`src/rtl/vlsu_pkg.sv`:
```
// Shared VLSU types: the load meta-info bundle and the dispatch FSM encoding.
package vlsu_pkg;

  localparam int unsigned NR_VINSN = 8;
  localparam int unsigned ID_W     = $clog2(NR_VINSN);

  typedef struct packed {
    logic [ID_W-1:0] req_id;
    logic [1:0]      mode;
    logic [1:0]      sew;
    logic [4:0]      vd;
    logic [7:0]      vstart;
    logic            vm;
    logic [7:0]      cmt_cnt;
  } meta_glb_t;

  typedef enum logic {
    DS_IDLE,
    DS_FORK
  } dispatch_state_e;

endpackage

```
`src/rtl/vlsu_meta_fork.sv`:
```
// N-way stream fork: each output keeps its valid until its own handshake.
// Outputs with en low are treated as already delivered.
module vlsu_meta_fork #(
  parameter int unsigned N = 3
) (
  input  logic         clk,
  input  logic         rst,
  input  logic         load,
  input  logic         active,
  input  logic [N-1:0] en,
  input  logic [N-1:0] ready,
  output logic [N-1:0] valid,
  output logic         last
);

  logic [N-1:0] sent;
  logic [N-1:0] fire;

  assign valid = {N{active}} & en & ~sent;
  assign fire  = valid & ready;
  assign last  = active && (&(sent | ~en | fire));

  // A new load restarts delivery for every consumer, even when it lands on the last handshake.
  always_ff @(posedge clk) begin
    if (rst) begin
      sent <= '0;
    end else if (load) begin
      sent <= '0;
    end else begin
      sent <= sent | fire;
    end
  end

endmodule

```
`src/rtl/vlsu_load_dispatch_ctrl.sv`:
```
// VLSU load front-end: accepts one load micro-op, forks its meta info to the
// shuffle, sequential-load and mask units, and tracks in-flight reqIds until done.
module vlsu_load_dispatch_ctrl
  import vlsu_pkg::*;
#(
  parameter int unsigned NrVInsn     = NR_VINSN,
  parameter int unsigned MaxInflight = 4
) (
  input  logic                          clk_i,
  input  logic                          rst_i,
  input  logic                          req_valid_i,
  output logic                          req_ready_o,
  input  meta_glb_t                     req_i,
  output logic                          shf_meta_valid_o,
  input  logic                          shf_meta_ready_i,
  output logic                          seq_meta_valid_o,
  input  logic                          seq_meta_ready_i,
  output logic                          mask_meta_valid_o,
  input  logic                          mask_meta_ready_i,
  output meta_glb_t                     meta_o,
  input  logic [NrVInsn-1:0]            vinsn_done_i,
  output logic                          done_valid_o,
  output logic [$clog2(NrVInsn)-1:0]    done_id_o,
  output logic [NrVInsn-1:0]            busy_o,
  output logic                          idle_o
);

  localparam int unsigned IdW  = $clog2(NrVInsn);
  localparam int unsigned CntW = $clog2(MaxInflight + 1);

  dispatch_state_e   state;
  logic [CntW-1:0]   inflight;
  logic [NrVInsn-1:0] busy;
  logic              admissible;
  logic              fork_last;
  logic              accept;
  logic              done_hit;
  logic [IdW-1:0]    done_idx;
  logic [2:0]        fork_en;
  logic [2:0]        fork_ready;
  logic [2:0]        fork_valid;

  assign busy_o      = busy;
  assign admissible  = !busy[req_i.req_id] && (inflight < CntW'(MaxInflight));
  assign req_ready_o = admissible && ((state == DS_IDLE) || fork_last);
  assign accept      = req_valid_i && req_ready_o;
  assign idle_o      = (state == DS_IDLE) && (inflight == '0);

  // Consumer order is {mask, seq, shf}; the mask unit only sees masked loads.
  assign fork_en    = {!meta_o.vm, 2'b11};
  assign fork_ready = {mask_meta_ready_i, seq_meta_ready_i, shf_meta_ready_i};
  assign {mask_meta_valid_o, seq_meta_valid_o, shf_meta_valid_o} = fork_valid;

  vlsu_meta_fork #(
    .N (3)
  ) u_fork (
    .clk    (clk_i),
    .rst    (rst_i),
    .load   (accept),
    .active (state == DS_FORK),
    .en     (fork_en),
    .ready  (fork_ready),
    .valid  (fork_valid),
    .last   (fork_last)
  );

  always_comb begin
    done_idx = '0;
    for (int i = 0; i < NrVInsn; i++) begin
      if (vinsn_done_i[i]) done_idx = IdW'(i);
    end
  end

  // Completions for ids that are not in flight are dropped here.
  assign done_hit = |(vinsn_done_i & busy);

  always_ff @(posedge clk_i) begin
    if (rst_i) begin
      state  <= DS_IDLE;
      meta_o <= '0;
    end else if (accept) begin
      state  <= DS_FORK;
      meta_o <= req_i;
    end else if (fork_last) begin
      state  <= DS_IDLE;
    end
  end

  always_ff @(posedge clk_i) begin
    if (rst_i) begin
      busy         <= '0;
      inflight     <= '0;
      done_valid_o <= 1'b0;
      done_id_o    <= '0;
    end else begin
      busy <= (busy & ~vinsn_done_i) | (accept ? (NrVInsn'(1) << req_i.req_id) : '0);
      if (accept && !done_hit) begin
        inflight <= inflight + CntW'(1);
      end else if (!accept && done_hit) begin
        inflight <= inflight - CntW'(1);
      end
      done_valid_o <= done_hit;
      if (done_hit) done_id_o <= done_idx;
    end
  end

  a_done_onehot : assert property (@(posedge clk_i) disable iff (rst_i)
    $onehot0(vinsn_done_i));
  a_done_busy : assert property (@(posedge clk_i) disable iff (rst_i)
    (vinsn_done_i == '0) || ((vinsn_done_i & busy) != '0));
  a_inflight_max : assert property (@(posedge clk_i) disable iff (rst_i)
    inflight <= CntW'(MaxInflight));
  a_inflight_underflow : assert property (@(posedge clk_i) disable iff (rst_i)
    done_hit |-> (inflight != '0));

endmodule

```
`config.mk`:
```
export PLATFORM = ihp-sg13g2
export DESIGN_NAME = vlsu_load_dispatch_ctrl
export DESIGN_NICKNAME = d
export VERILOG_FILES = /design/src/rtl/vlsu_pkg.sv /design/src/rtl/vlsu_meta_fork.sv /design/src/rtl/vlsu_load_dispatch_ctrl.sv
export SDC_FILE = /design/constraint.sdc
export NUM_CORES = 1
export LEC_CHECK = 0
export BUFFER_PORTS_ARGS = -buffer_cell sg13g2_buf_2
export CORE_MARGIN = 18
export CORE_UTILIZATION = 30
export CTS_CLUSTER_SIZE = 4
export DETAILED_ROUTE_END_ITERATION = 10
export PLACE_DENSITY = 0.59
export SYNTH_ARGS = -nofsm -noshare
export SYNTH_HDL_FRONTEND = slang
export SYNTH_SLANG_ARGS = --single-unit
```
`constraint.sdc`:
```
create_clock -name clk_i -period 4.5 [get_ports clk_i]
set_clock_uncertainty 0.1 [all_clocks]
set_input_delay 0.45 -clock clk_i [delete_from_list [all_inputs] [get_ports clk_i]]
set_output_delay 0.45 -clock clk_i [all_outputs]
set_load 0.02 [all_outputs]
```
# Word-level counts from Yosys, hierarchy flattened
# Index checks and enable logic that the tools add are counted.
# totals
ff_bits	48
latchBits	0
ramBits	0
mem_bits_ro	0
mem_count	0
# op_classes
addsub	2
multipliers	0
div	0
magnitude_cmp	2
eq_ne	0
shift	1
muxes	14
bitwise	13
reduce_logical	18
# op_table
operator	count
$mux W3	7
$and A8 B8 Y8	2
$and A3 B3 Y3	3
$or A3 B3 Y3	3
$mux W8	1
$not A8 Y8	1
$or A8 B8 Y8	1
$reduce_or A8 Y1	1
$shl A1 B3 Y8 const A	1
$logic_and A1 B1 Y1	7
$not A3 Y3	2
$logic_not A1 Y1	4
$lt A3 B4 Y1 const B	1
$mux W1	4
$reduce_bool A2 Y1	2
$add A3 B1 Y3 const B	1
$bmux W1 S3	1
$logic_not A3 Y1	1
$lt A3 B3 Y1 const B	1
$reduce_and A3 Y1	1
$sub A3 B1 Y3 const B	1
$mux W2	1
$reduce_or A2 Y1	1
$logic_or A1 B1 Y1	1
$not A1 Y1	1

# Logic depth before layout (Yosys ltp)
# Gate-level depths: netlist of run 1.
# logic_depth
ltp_word	14
depth_mapped	8

# By module
# A second synthesis of run 1 with hierarchy kept.
# hier_totals
hier_cells	268
hier_area_um2	4401.3
# modules_own_cells
module	instances	cells_each	area_each_um2	seq_area_each_um2
vlsu_load_dispatch_ctrl	1	244	4049.3	2204.5
vlsu_meta_fork	1	24	352.0	147.0

# Worst setup path after synthesis of run 1
# Ideal clock, no wire load.
# synth_timing
path_type	input -> output
startpoint	input port req_i[27] (netlist name)
endpoint	output port req_ready_o
arrival_ps	1250
required_ps	3950
slack_ps	2700
stages	4
cell_sequence	buf_4 -> mux4_1 -> mux2_1 -> nor4_1
# synth_via
elab_chain_cells	5
# synth_rtl
item	line_no	source
from (decl)	vlsu_load_dispatch_ctrl.sv:13	input meta_glb_t req_i,
$bmux W1 S3	vlsu_load_dispatch_ctrl.sv:44	assign admissible = !busy[req_i.req_id] && (inflight < CntW'(MaxInflight));
$mux W1 (implied by the code)	vlsu_load_dispatch_ctrl.sv:44	
$logic_not A1 Y1	vlsu_load_dispatch_ctrl.sv:44	
$logic_and A1 B1 Y1	vlsu_load_dispatch_ctrl.sv:44	
$logic_and A1 B1 Y1	vlsu_load_dispatch_ctrl.sv:45	assign req_ready_o = admissible && ((state == DS_IDLE) || fork_last);
to (decl)	vlsu_load_dispatch_ctrl.sv:12	output logic req_ready_o,
# No other way between the ends. The select of a mux whose other input is x is not followed.

# Worst setup path in the final report of run 1
# layout_timing
startpoint	register state
endpoint	register meta_o[22] (netlist name)
# layout_via
elab_chain_cells	9
# layout_rtl
item	line_no	source
from (decl)	vlsu_load_dispatch_ctrl.sv:31	dispatch_state_e state;
from (signal assigned)	vlsu_load_dispatch_ctrl.sv:79	state <= DS_IDLE;
from (signal assigned)	vlsu_load_dispatch_ctrl.sv:82	state <= DS_FORK;
from (signal assigned)	vlsu_load_dispatch_ctrl.sv:85	state <= DS_IDLE;
$and A3 B3 Y3 (2 in a row)	vlsu_meta_fork.sv:19	assign valid = {N{active}} & en & ~sent;
$and A3 B3 Y3	vlsu_meta_fork.sv:20	assign fire = valid & ready;
$or A3 B3 Y3	vlsu_meta_fork.sv:21	assign last = active && (&(sent | ~en | fire));
$reduce_and A3 Y1	vlsu_meta_fork.sv:21	
$logic_and A1 B1 Y1	vlsu_meta_fork.sv:21	
$logic_or A1 B1 Y1 *	vlsu_load_dispatch_ctrl.sv:45	
$logic_and A1 B1 Y1 *	vlsu_load_dispatch_ctrl.sv:45	
$logic_and A1 B1 Y1 *	vlsu_load_dispatch_ctrl.sv:46	assign accept = req_valid_i && req_ready_o;
to (signal assigned)	vlsu_load_dispatch_ctrl.sv:83	meta_o <= req_i;
to (decl)	vlsu_load_dispatch_ctrl.sv:20	output meta_glb_t meta_o,
# Mark *: on every way between the ends. The rest lies on a longest branch, timed or not.
# A chain may end at the register's enable or synchronous reset.

==> results.ini, run 1 <==
[job]
drv_cap = 0

[global_route]
grt_pass1_vias = 2205
gr-total-overflow = 0
grt_max_degree = 9
antenna_found_initial = 0
grtUsageTotal_pct = 5.53
grt_pass1_wl_mm = 14.5

[synthesis]
synth_area_leaders = dfrbpq_1 (57%), nand2_1 (11%), a21oi_1 (10%), buf_1 (2.7%), nor2_1 (2.1%)
syn_area_per_cell_sq_um = 16.9
syn_inst = 243
yosys.area.top_type = dfrbpq_1
synth_warnings = 1
netlist_area_sq_mm = 0.00410
ys_ff_latch = 48
yosysSeqAreaShare_pct = 57.3
synth_top_area_share_pct = 57.3
yosysUniqueCellTypes = 25

[detailed_routing]
wl_metal3_mm = 3.87
routed_via_density = 5.17
wl_metal2_mm = 5.29
routed_wl_mm = 9.21
ant_nets = 0
drtIter0Drc = 91
drc = 0
vias = 2007
wire_per_inst_um = 23.7
wl_metal4_um = 47
first_pass_iters = 4

[clocking]
cts_setup_buffers = 0
cts_hold_buf = 0
path_clk_slew_ns = 0.05
cts_root_buf = buf_4
clockBufferDepth = 2
cts_resized = 0
cts_tree = built
clock-sinks = 48
clkLatencyLatePin_ns = 0.23
cts_buffers = 9
htreeDepth = 3

[floorplanning]
n_tap_cell = 0
start_util_pct = 31.0
dieWidth_um = 153
die_area_sq_mm = 0.0234
io_pins = 89
placementRows = 30
core-area_sq_mm = 0.0132
die_h_um = 153

[sta]
drv_fanout = 0
hold_slack_ns = 0.199
maxSlewHeadroom_pct = 82.7
setup_viol = 0
hold_viol_final = 0
slew_viol_final = 0
max_freq_mhz = 485
setup_tns_ns = 0
rsz0062_at_grt = no
fin_crit_ns = 2.06
worstMarginPinSlew_ns = 0.434
min_period_over_period_pct = 45.8

[worst_setup_path]
slowest_delay_ns = 0.41
setup.worst_path.start_class = register
cpMostUsedCell = buf_1
critPathMaxFanout = 8
r2r_start = state
r2r_end = meta_o[22]
reg2regPathDepth = 8
required_ns = 4.50
crit_type = register to register
reg2reg_slack_ns = 2.44
arrival_ns = 2.06
crit_chain = inv_1, nor4_1, or4_1, buf_1, buf_1, buf_1, nand2_1, a21oi_1
crit_slowest_cell = nor4_1
end_kind = register

[placement]
numPortBuffers = 88
dpl.hpwl_mm = 7.60
gp_congestion = 0.524
placed_area_sq_mm = 0.00524

[power]
p_leak_nw = 504
ir_worst_vdd_uv = 3810
p_per_area_mw_per_mm2 = 186

[layout]
final_common_cell = buf_2
multiInputGateArea_sq_mm = 0.00160
fin_nets = 433
final_layout_size_suffix_gt1_share_pct = 25.3
diodes = 0
postLayoutCellArea_sq_mm = 0.00537
regArea_sq_mm = 0.00235
final_cell_mix = buf_2 (88), nand2_1 (61), dfrbpq_1 (48), tiehi (48), a21oi_1 (45)
fin_util_pct = 40.6
fillers = 875
area_delta_synth_final_pct = 31.0

[min_path]
min_path_cells = 2
hp-start = meta_o[0]
worstHoldPathType = register to register
min_to = meta_o[0]

[run_status]
status = finished, final reports clean

[layout make-up]
| class | instances | share of cell area, % |
|---|---|---|
| tie cells | 48 | 6.49 |
| inverters | 4 | 0.405 |
| clock buffers | 9 | 2.43 |
| flip-flops and latches | 48 | 43.8 |
| repair buffers | 105 | 17.2 |
| multi-input cells | 174 | 29.7 |
[stage by stage]
stage          power [W]  worst slack (ns)  cells
2_1_floorplan   0.000766              2.70    290
3_3_place_gp    0.000840              2.36    379
3_5_place_dp    0.000843              2.28    379
4_1_cts          0.00101              2.42    388
5_1_grt          0.00105              2.22    388
6_report        0.000997              2.44    388
[report_power, final]
group          switching (W)  internal [W]
clock network      0.0000907     0.0000736
registers          0.0000196      0.000632
logic               0.000107     0.0000736
total               0.000217      0.000779
[state kept, by name, summed over array words and instances, names as in the netlist]
signal        cells
u_fork.sent       3
meta_o           29
busy_o            8
done_valid_o      1
state             1
done_id_o         3
inflight          3
[cells in the mapped netlist, drive strengths merged]
cell type and n:
nand4 4, nand2b 9, xnor2 2, inv 4, a21oi 45, dfrbpq 48, or4 1, and2 1
nand3 6, nor2 12, a22oi 4, and4 1, or2 2, nand2 61, tiehi 1, nor4 7
mux4 2, o21ai 1, nor2b 4, buf 16, nor3 8, mux2 3, a221oi 1
[layer usage]
metal	global-route usage, %	part of all wire (%)
Metal2	14.2	57
Metal3	8.56	42
Metal4	0	0.51
Metal5	0	0
[logic make-up after synthesis]
group                  after synthesis  synth area share (%)
multiplexers                         5                  3.19
AND/OR/NAND/NOR                    116                  23.5
flip-flops                          48                  57.3
AO/OA/AOI/OAI                       51                  11.6
buffers and inverters               20                  3.54
other                                1                 0.177
XOR/XNOR                             2                 0.708
[worst max path at each step]
stage / from / to / slack, ns / depth (start not counted)
after floorplan: req_i[27] / req_ready_o / 2.70 / 4
after global placement: mask_meta_ready_i / meta_o[18] / 2.36 / 8
after detailed placement: req_i[27] / meta_o[22] / 2.28 / 9
after CTS: state / meta_o[22] / 2.42 / 8
after global routing: state / meta_o[22] / 2.22 / 8
final: state / meta_o[22] / 2.44 / 8
[worst max-delay path: cells and delay by family, from the launching register on]
family / cells / cell delay (ns)
buffers and inverters: 4 / 0.74
AND/OR/NAND/NOR: 3 / 0.78
flip-flops: 1 / 0.23
AO/OA/AOI/OAI: 1 / 0.09
(Power assumes the default switching activity.)
==> run 2: changes to the inputs <==
Settings changed: ABC_AREA from default to 1, PLACE_DENSITY 0.59 to 0.6.
Clock period 4.5 ns to 1.8 ns, I/O delays scaled along.
==> run 2 against run 1 <==
Sequential share of layout area fell by 0.50 points. Sequential power rose to 2.6 times the previous value. Design area is 1.1% higher. Fmax rose by 31%. Area after synthesis increased by 1.3%. Synthesized cell count grew 11%. Combinational power grew to 3.0 times the previous value. Sequential cell count unchanged. First-iteration DRC count increased by 30%. Utilization rose by 0.30 points. Register-to-register slack got worse by 2.2 ns. Critical endpoint unchanged.
==> results.ini, run 2 <==
[synthesis]
ys_ff_latch = 48
synth_top_area_share_pct = 56.6
syn_inst = 270
synthTopCellsByCount = dfrbpq_1 (48), inv_1 (45), a21oi_1 (40)
syn_area_per_cell_sq_um = 15.4
netlist_area_sq_mm = 0.00415
synth_warnings = 1
synth_flop_cell = dfrbpq_1
yosys.area.top_type = dfrbpq_1
yosys.cell_count.top_type = dfrbpq_1
yosysUniqueCellTypes = 23
yosysSeqAreaShare_pct = 56.6
synth_area_leaders = dfrbpq_1 (57%), a21oi_1 (8.7%), o21ai_1 (8.3%), inv_1 (5.9%), nand2_1 (5.1%)

[min_path]
hp-start = req_i[20]
min_to = meta_o[20]
worstHoldPathType = input pin to register
min_path_cells = 3

[layout]
largest_register = meta_o
multiInputGateArea_sq_mm = 0.00143
fin_nets = 463
final_cell_mix = buf_2 (89), dfrbpq_1 (48), tiehi (48)
diodes = 0
largest_reg_flops = 29
regArea_sq_mm = 0.00235
fillers = 889
postLayoutCellArea_sq_mm = 0.00543
final_layout_size_suffix_gt1_share_pct = 25.6
area_delta_synth_final_pct = 30.7
final_common_cell = buf_2

[sta]
slew_viol_final = 0
maxSlewHeadroom_pct = 92.8
max_freq_mhz = 636
setup_tns_ns = 0
drv_fanout = 0
worstMarginPinSlew_ns = 0.182
fin_crit_ns = 1.57
min_period_over_period_pct = 87.3
hold_viol_final = 0
setup_ws_ns = 0.228
rsz0062_at_grt = no
setup_viol = 0
hold_slack_ns = 0.0482

[detailed_routing]
routed_wl_mm = 9.34
wl_metal4_um = 105
first_pass_iters = 4
wl_metal2_mm = 5.41
wl_metal3_mm = 3.83
wire_per_inst_um = 22.4
drtIter0Drc = 118
routed_via_density = 4.96
vias = 2074
ant_nets = 0
drc = 0

[floorplanning]
io_pins = 89
placementRows = 30
die_h_um = 154
n_tap_cell = 0
start_util_pct = 31.3
die_area_sq_mm = 0.0236
dieWidth_um = 154
core-area_sq_mm = 0.0133

[worst_setup_path]
r2r_end = meta_o[22]
arrival_ns = 1.58
setup.worst_path.start_class = register
end_kind = register
r2r_start = state
reg2reg_slack_ns = 0.23
required_ns = 1.81
crit_type = register to register
reg2regPathDepth = 11
critPathMaxFanout = 8
crit_start = state

[clocking]
cts_hold_buf = 0
cts_setup_buffers = 0
clockBufferDepth = 2
cts_tree = built
clock-sinks = 48
htreeDepth = 3
path_clk_slew_ns = 0.05
cts_buffers = 9
clkLatencyLatePin_ns = 0.23
cts_root_buf = buf_4

[power]
p_leak_nw = 503
ir_worst_vdd_uv = 5150
p_per_area_mw_per_mm2 = 486

[run_status]
status = finished, final reports clean

[job]
drv_cap = 0

[placement]
gp_congestion = 0.501
placed_area_sq_mm = 0.00530
numPortBuffers = 88
post-place-ws_ns = 0.0916
dpl.hpwl_mm = 7.77

[global_route]
antenna_found_initial = 0
grt_pass1_vias = 2178
grt_max_degree = 9
grt_pass1_wl_mm = 14.3
gr-total-overflow = 0
grtUsageTotal_pct = 5.48

## run 2: logic make-up after synthesis
kind of cell	synth area share (%)
flops	56.6
buf+inv	9.00
compound gates	18.4
other cells	0.175
simple gates	15.9
## run 2: worst max path at each step
stage	to	slack [ns]	depth (start not counted)
5_1_grt	meta_o[4]	0.06	11
2_1_floorplan	inflight[2]	0.46	11
3_5_place_dp	meta_o[14]	0.09	14
4_1_cts	meta_o[14]	0.12	11
6_report	meta_o[22]	0.23	11
3_3_place_gp	meta_o[12]	0.18	14
## run 2: final cells by class
cell class	count	area share [%]
clock buffer	9	2.40
inverter	48	4.91
multi-input combinational	162	26.3
sequential	48	43.3
tie	48	6.41
timing repair buffer	103	16.7
## run 2: through the flow
stage,power [W],utilization (%),instances
5_1_grt,0.00278,40.9,418
3_3_place_gp,0.00224,39.9,409
6_report,0.00264,40.9,418
4_1_cts,0.00267,40.9,418
3_5_place_dp,0.00225,39.9,409
2_1_floorplan,0.00203,-,317
## run 2: report_power, final
part	internal [W]	total, W	switching [W]
clock	0.000184	0.000417	0.000233
sequential	0.00164	0.00169	0.0000540
combinational	0.000197	0.000532	0.000334
total	0.00202	0.00264	0.000621
## run 2: repair_timing
action | CTS | global route
setup endpoints to repair | 0 | 9
resized for setup | 0 | 1
hold endpoints to repair | 0 | 0
## run 2: critical path: stages (launching register included)
cell and delay, ns:
dfrbpq_1 0.23, a21oi_1 0.10, nor2_1 0.07, nand2_1 0.06, nand2_1 0.08, nand2_2 0.07, nor2_2 0.10, nand2_2 0.13
buf_1 0.18, buf_1 0.17, o21ai_1 0.12, a21oi_1 0.05
## run 2: layer usage
metal	vias up	GRT usage [%]	part of all wire, %
Metal1	1166	-	-
Metal2	894	14.6	58
Metal3	14	8.11	41
Metal4	0	0	1.1
Metal5	-	0	0
==> run 3: changes to the inputs <==
Settings changed: ABC_AREA 1 to default.
==> run 3 against run 2 <==
Total power shrank 4.6%. Die area down 1.0%. Register-to-register slack hardly changed. Fmax grew 0.70%. First-iteration DRC count fell by 42%. Largest cell class unchanged. Worst setup slack better by 0.011 ns.
==> results.ini, run 3 (synthesis gave the netlist of run 1 again) <==
[run_status]
status = finished, final reports clean

[sta]
slew_viol_final = 0
drv_fanout = 0
setup_viol = 0
setup_ws_ns = 0.239
maxSlewHeadroom_pct = 87.0
max_freq_mhz = 641
fin_crit_ns = 1.56
setup_tns_ns = 0
rsz0062_at_grt = no
hold_viol_final = 0
min_period_over_period_pct = 86.7
worstMarginPinSlew_ns = 0.327

[worst_setup_path]
required_ns = 1.81
arrival_ns = 1.57
critPathBufInv = 3
end_kind = register
reg2reg_slack_ns = 0.24
slowest_delay_ns = 0.29
crit_slowest_cell = nor4_1
reg2regPathDepth = 7
setup.worst_path.start_class = register
crit_chain = inv_1, nor4_1, or4_1, buf_2, buf_1, nand2_1, a21oi_1
cpLargestDelayFamily = simple AND/OR/NAND/NOR gates
crit_type = register to register
r2r_start = state
r2r_end = meta_o[19]
critPathMaxFanout = 8

[placement]
dpl.hpwl_mm = 7.49
numPortBuffers = 88
gp_congestion = 0.511
placed_cells = 382
post-place-ws_ns = 0.0743

[global_route]
grt_util_metal3_pct = 8.79
grtUsageTotal_pct = 5.52
use_metal2_pct = 13.9
grt_max_degree = 9
gr-total-overflow = 0
metal4_usage_pct = 0.0392
grt_pass1_vias = 2220
grt_most_used_layer = Metal2
antenna_found_initial = 0
grt_pass1_wl_mm = 14.3

[layout]
final_cell_mix = buf_2 (90), nand2_1 (61), dfrbpq_1 (48), tiehi (48), a21oi_1 (45)
instances_no_fill = 409
area_delta_synth_final_pct = 38.8
fin_nets = 454
diodes = 0
final_common_cell = buf_2
largest_register = meta_o
largest_reg_flops = 29
fin_util_pct = 43.0
final_layout_size_suffix_gt1_share_pct = 24.4

[floorplanning]
dieWidth_um = 153
start_util_pct = 31.0
n_tap_cell = 0
die_area_sq_mm = 0.0234
placementRows = 30
core-area_sq_mm = 0.0132
die_h_um = 153
io_pins = 89

[clocking]
cts_tree = built
cts_setup_buffers = 0
cts_root_buf = buf_4
path_clk_slew_ns = 0.04
cts_buffers = 9
clock-sinks = 48
clkLatencyLatePin_ns = 0.24
htreeDepth = 3
clockBufferDepth = 2

[power]
p_leak_nw = 495
total_power_w = 0.00252
ir_worst_vdd_uv = 4950
p_per_area_mw_per_mm2 = 443

[detailed_routing]
ant_nets = 0
first_pass_iters = 4
routed_wl_mm = 9.29
drc = 0
wl_metal4_um = 138
wl_metal2_mm = 5.08
wire_per_inst_um = 22.7
wl_metal3_mm = 4.08
vias = 2103
drtIter0Drc = 68
routed_via_density = 5.14

[min_path]
hp-start = req_i[4]
min_path_cells = 3
worstHoldPathType = input pin to register
min_to = meta_o[4]

[job]
drv_cap = 0

run 3: changes by cell type in the layout (fill, tap and decap cells not counted), moves of 3 or more:
cell and delta:
nand2_2 -4, a21oi_1 +5, nand2b_1 +7, nor4_1 +4, nor3_1 +4, mux2_1 +3, nor2_1 -7, nand2_1 +33
buf_1 +4, inv_1 -41, dlygate4sd3_1 +18, inv_2 -3, o21ai_1 -37
run 3: power breakdown:
| group | internal (W) | total [W] | switching [W] |
|---|---|---|---|
| sequential | 0.00158 | 0.00163 | 0.0000493 |
| combinational | 0.000209 | 0.000478 | 0.000269 |
| clock | 0.000184 | 0.000412 | 0.000227 |
| total | 0.00197 | 0.00252 | 0.000546 |
run 3: worst max-delay path by stage:
stage | start | to | slack [ns] | cells after the start
final | state | meta_o[19] | 0.24 | 7
after global routing | state | meta_o[18] | 0.11 | 7
after CTS | busy_o[6] | meta_o[25] | 0.22 | 7
after detailed placement | req_i[27] | meta_o[21] | 0.07 | 8
after global placement | req_i[27] | busy_o[0] | 0.14 | 8
after floorplan | req_i[27] | inflight[1] | 0.34 | 7
run 3: worst min-delay path: stages:
cell and delay, ns:
buf_2 0.06, nand2_1 0.03, a21oi_1 0.05
run 3: metrics by stage:
step	area, sq um	hold WS [ns]
after floorplan	4440	0.172
after global placement	5270	0.186
after detailed placement	5270	0.193
after CTS	5560	0.00108
after global routing	5690	0.00171
final	5690	0.0225
run 3: final cells by class:
type / instances / area, sq um
sequential: 48 / 2350
inverter: 4 / 21.8
tie: 48 / 348
fill: 839 / 7540
multi-input combinational: 174 / 1600
clock buffer: 9 / 131
timing repair buffer: 126 / 1240
run 3: routing by layer:
layer   share of wire [%]  vias up
Metal1                  -     1160
Metal2                 55      920
Metal3                 44       23
Metal4                1.5        0
Metal5                  0        -
run 3: repair_timing:
item	CTS	global route
endpoints found under the hold margin	10	8
gates resized for setup	0	0
hold buffers	10	8
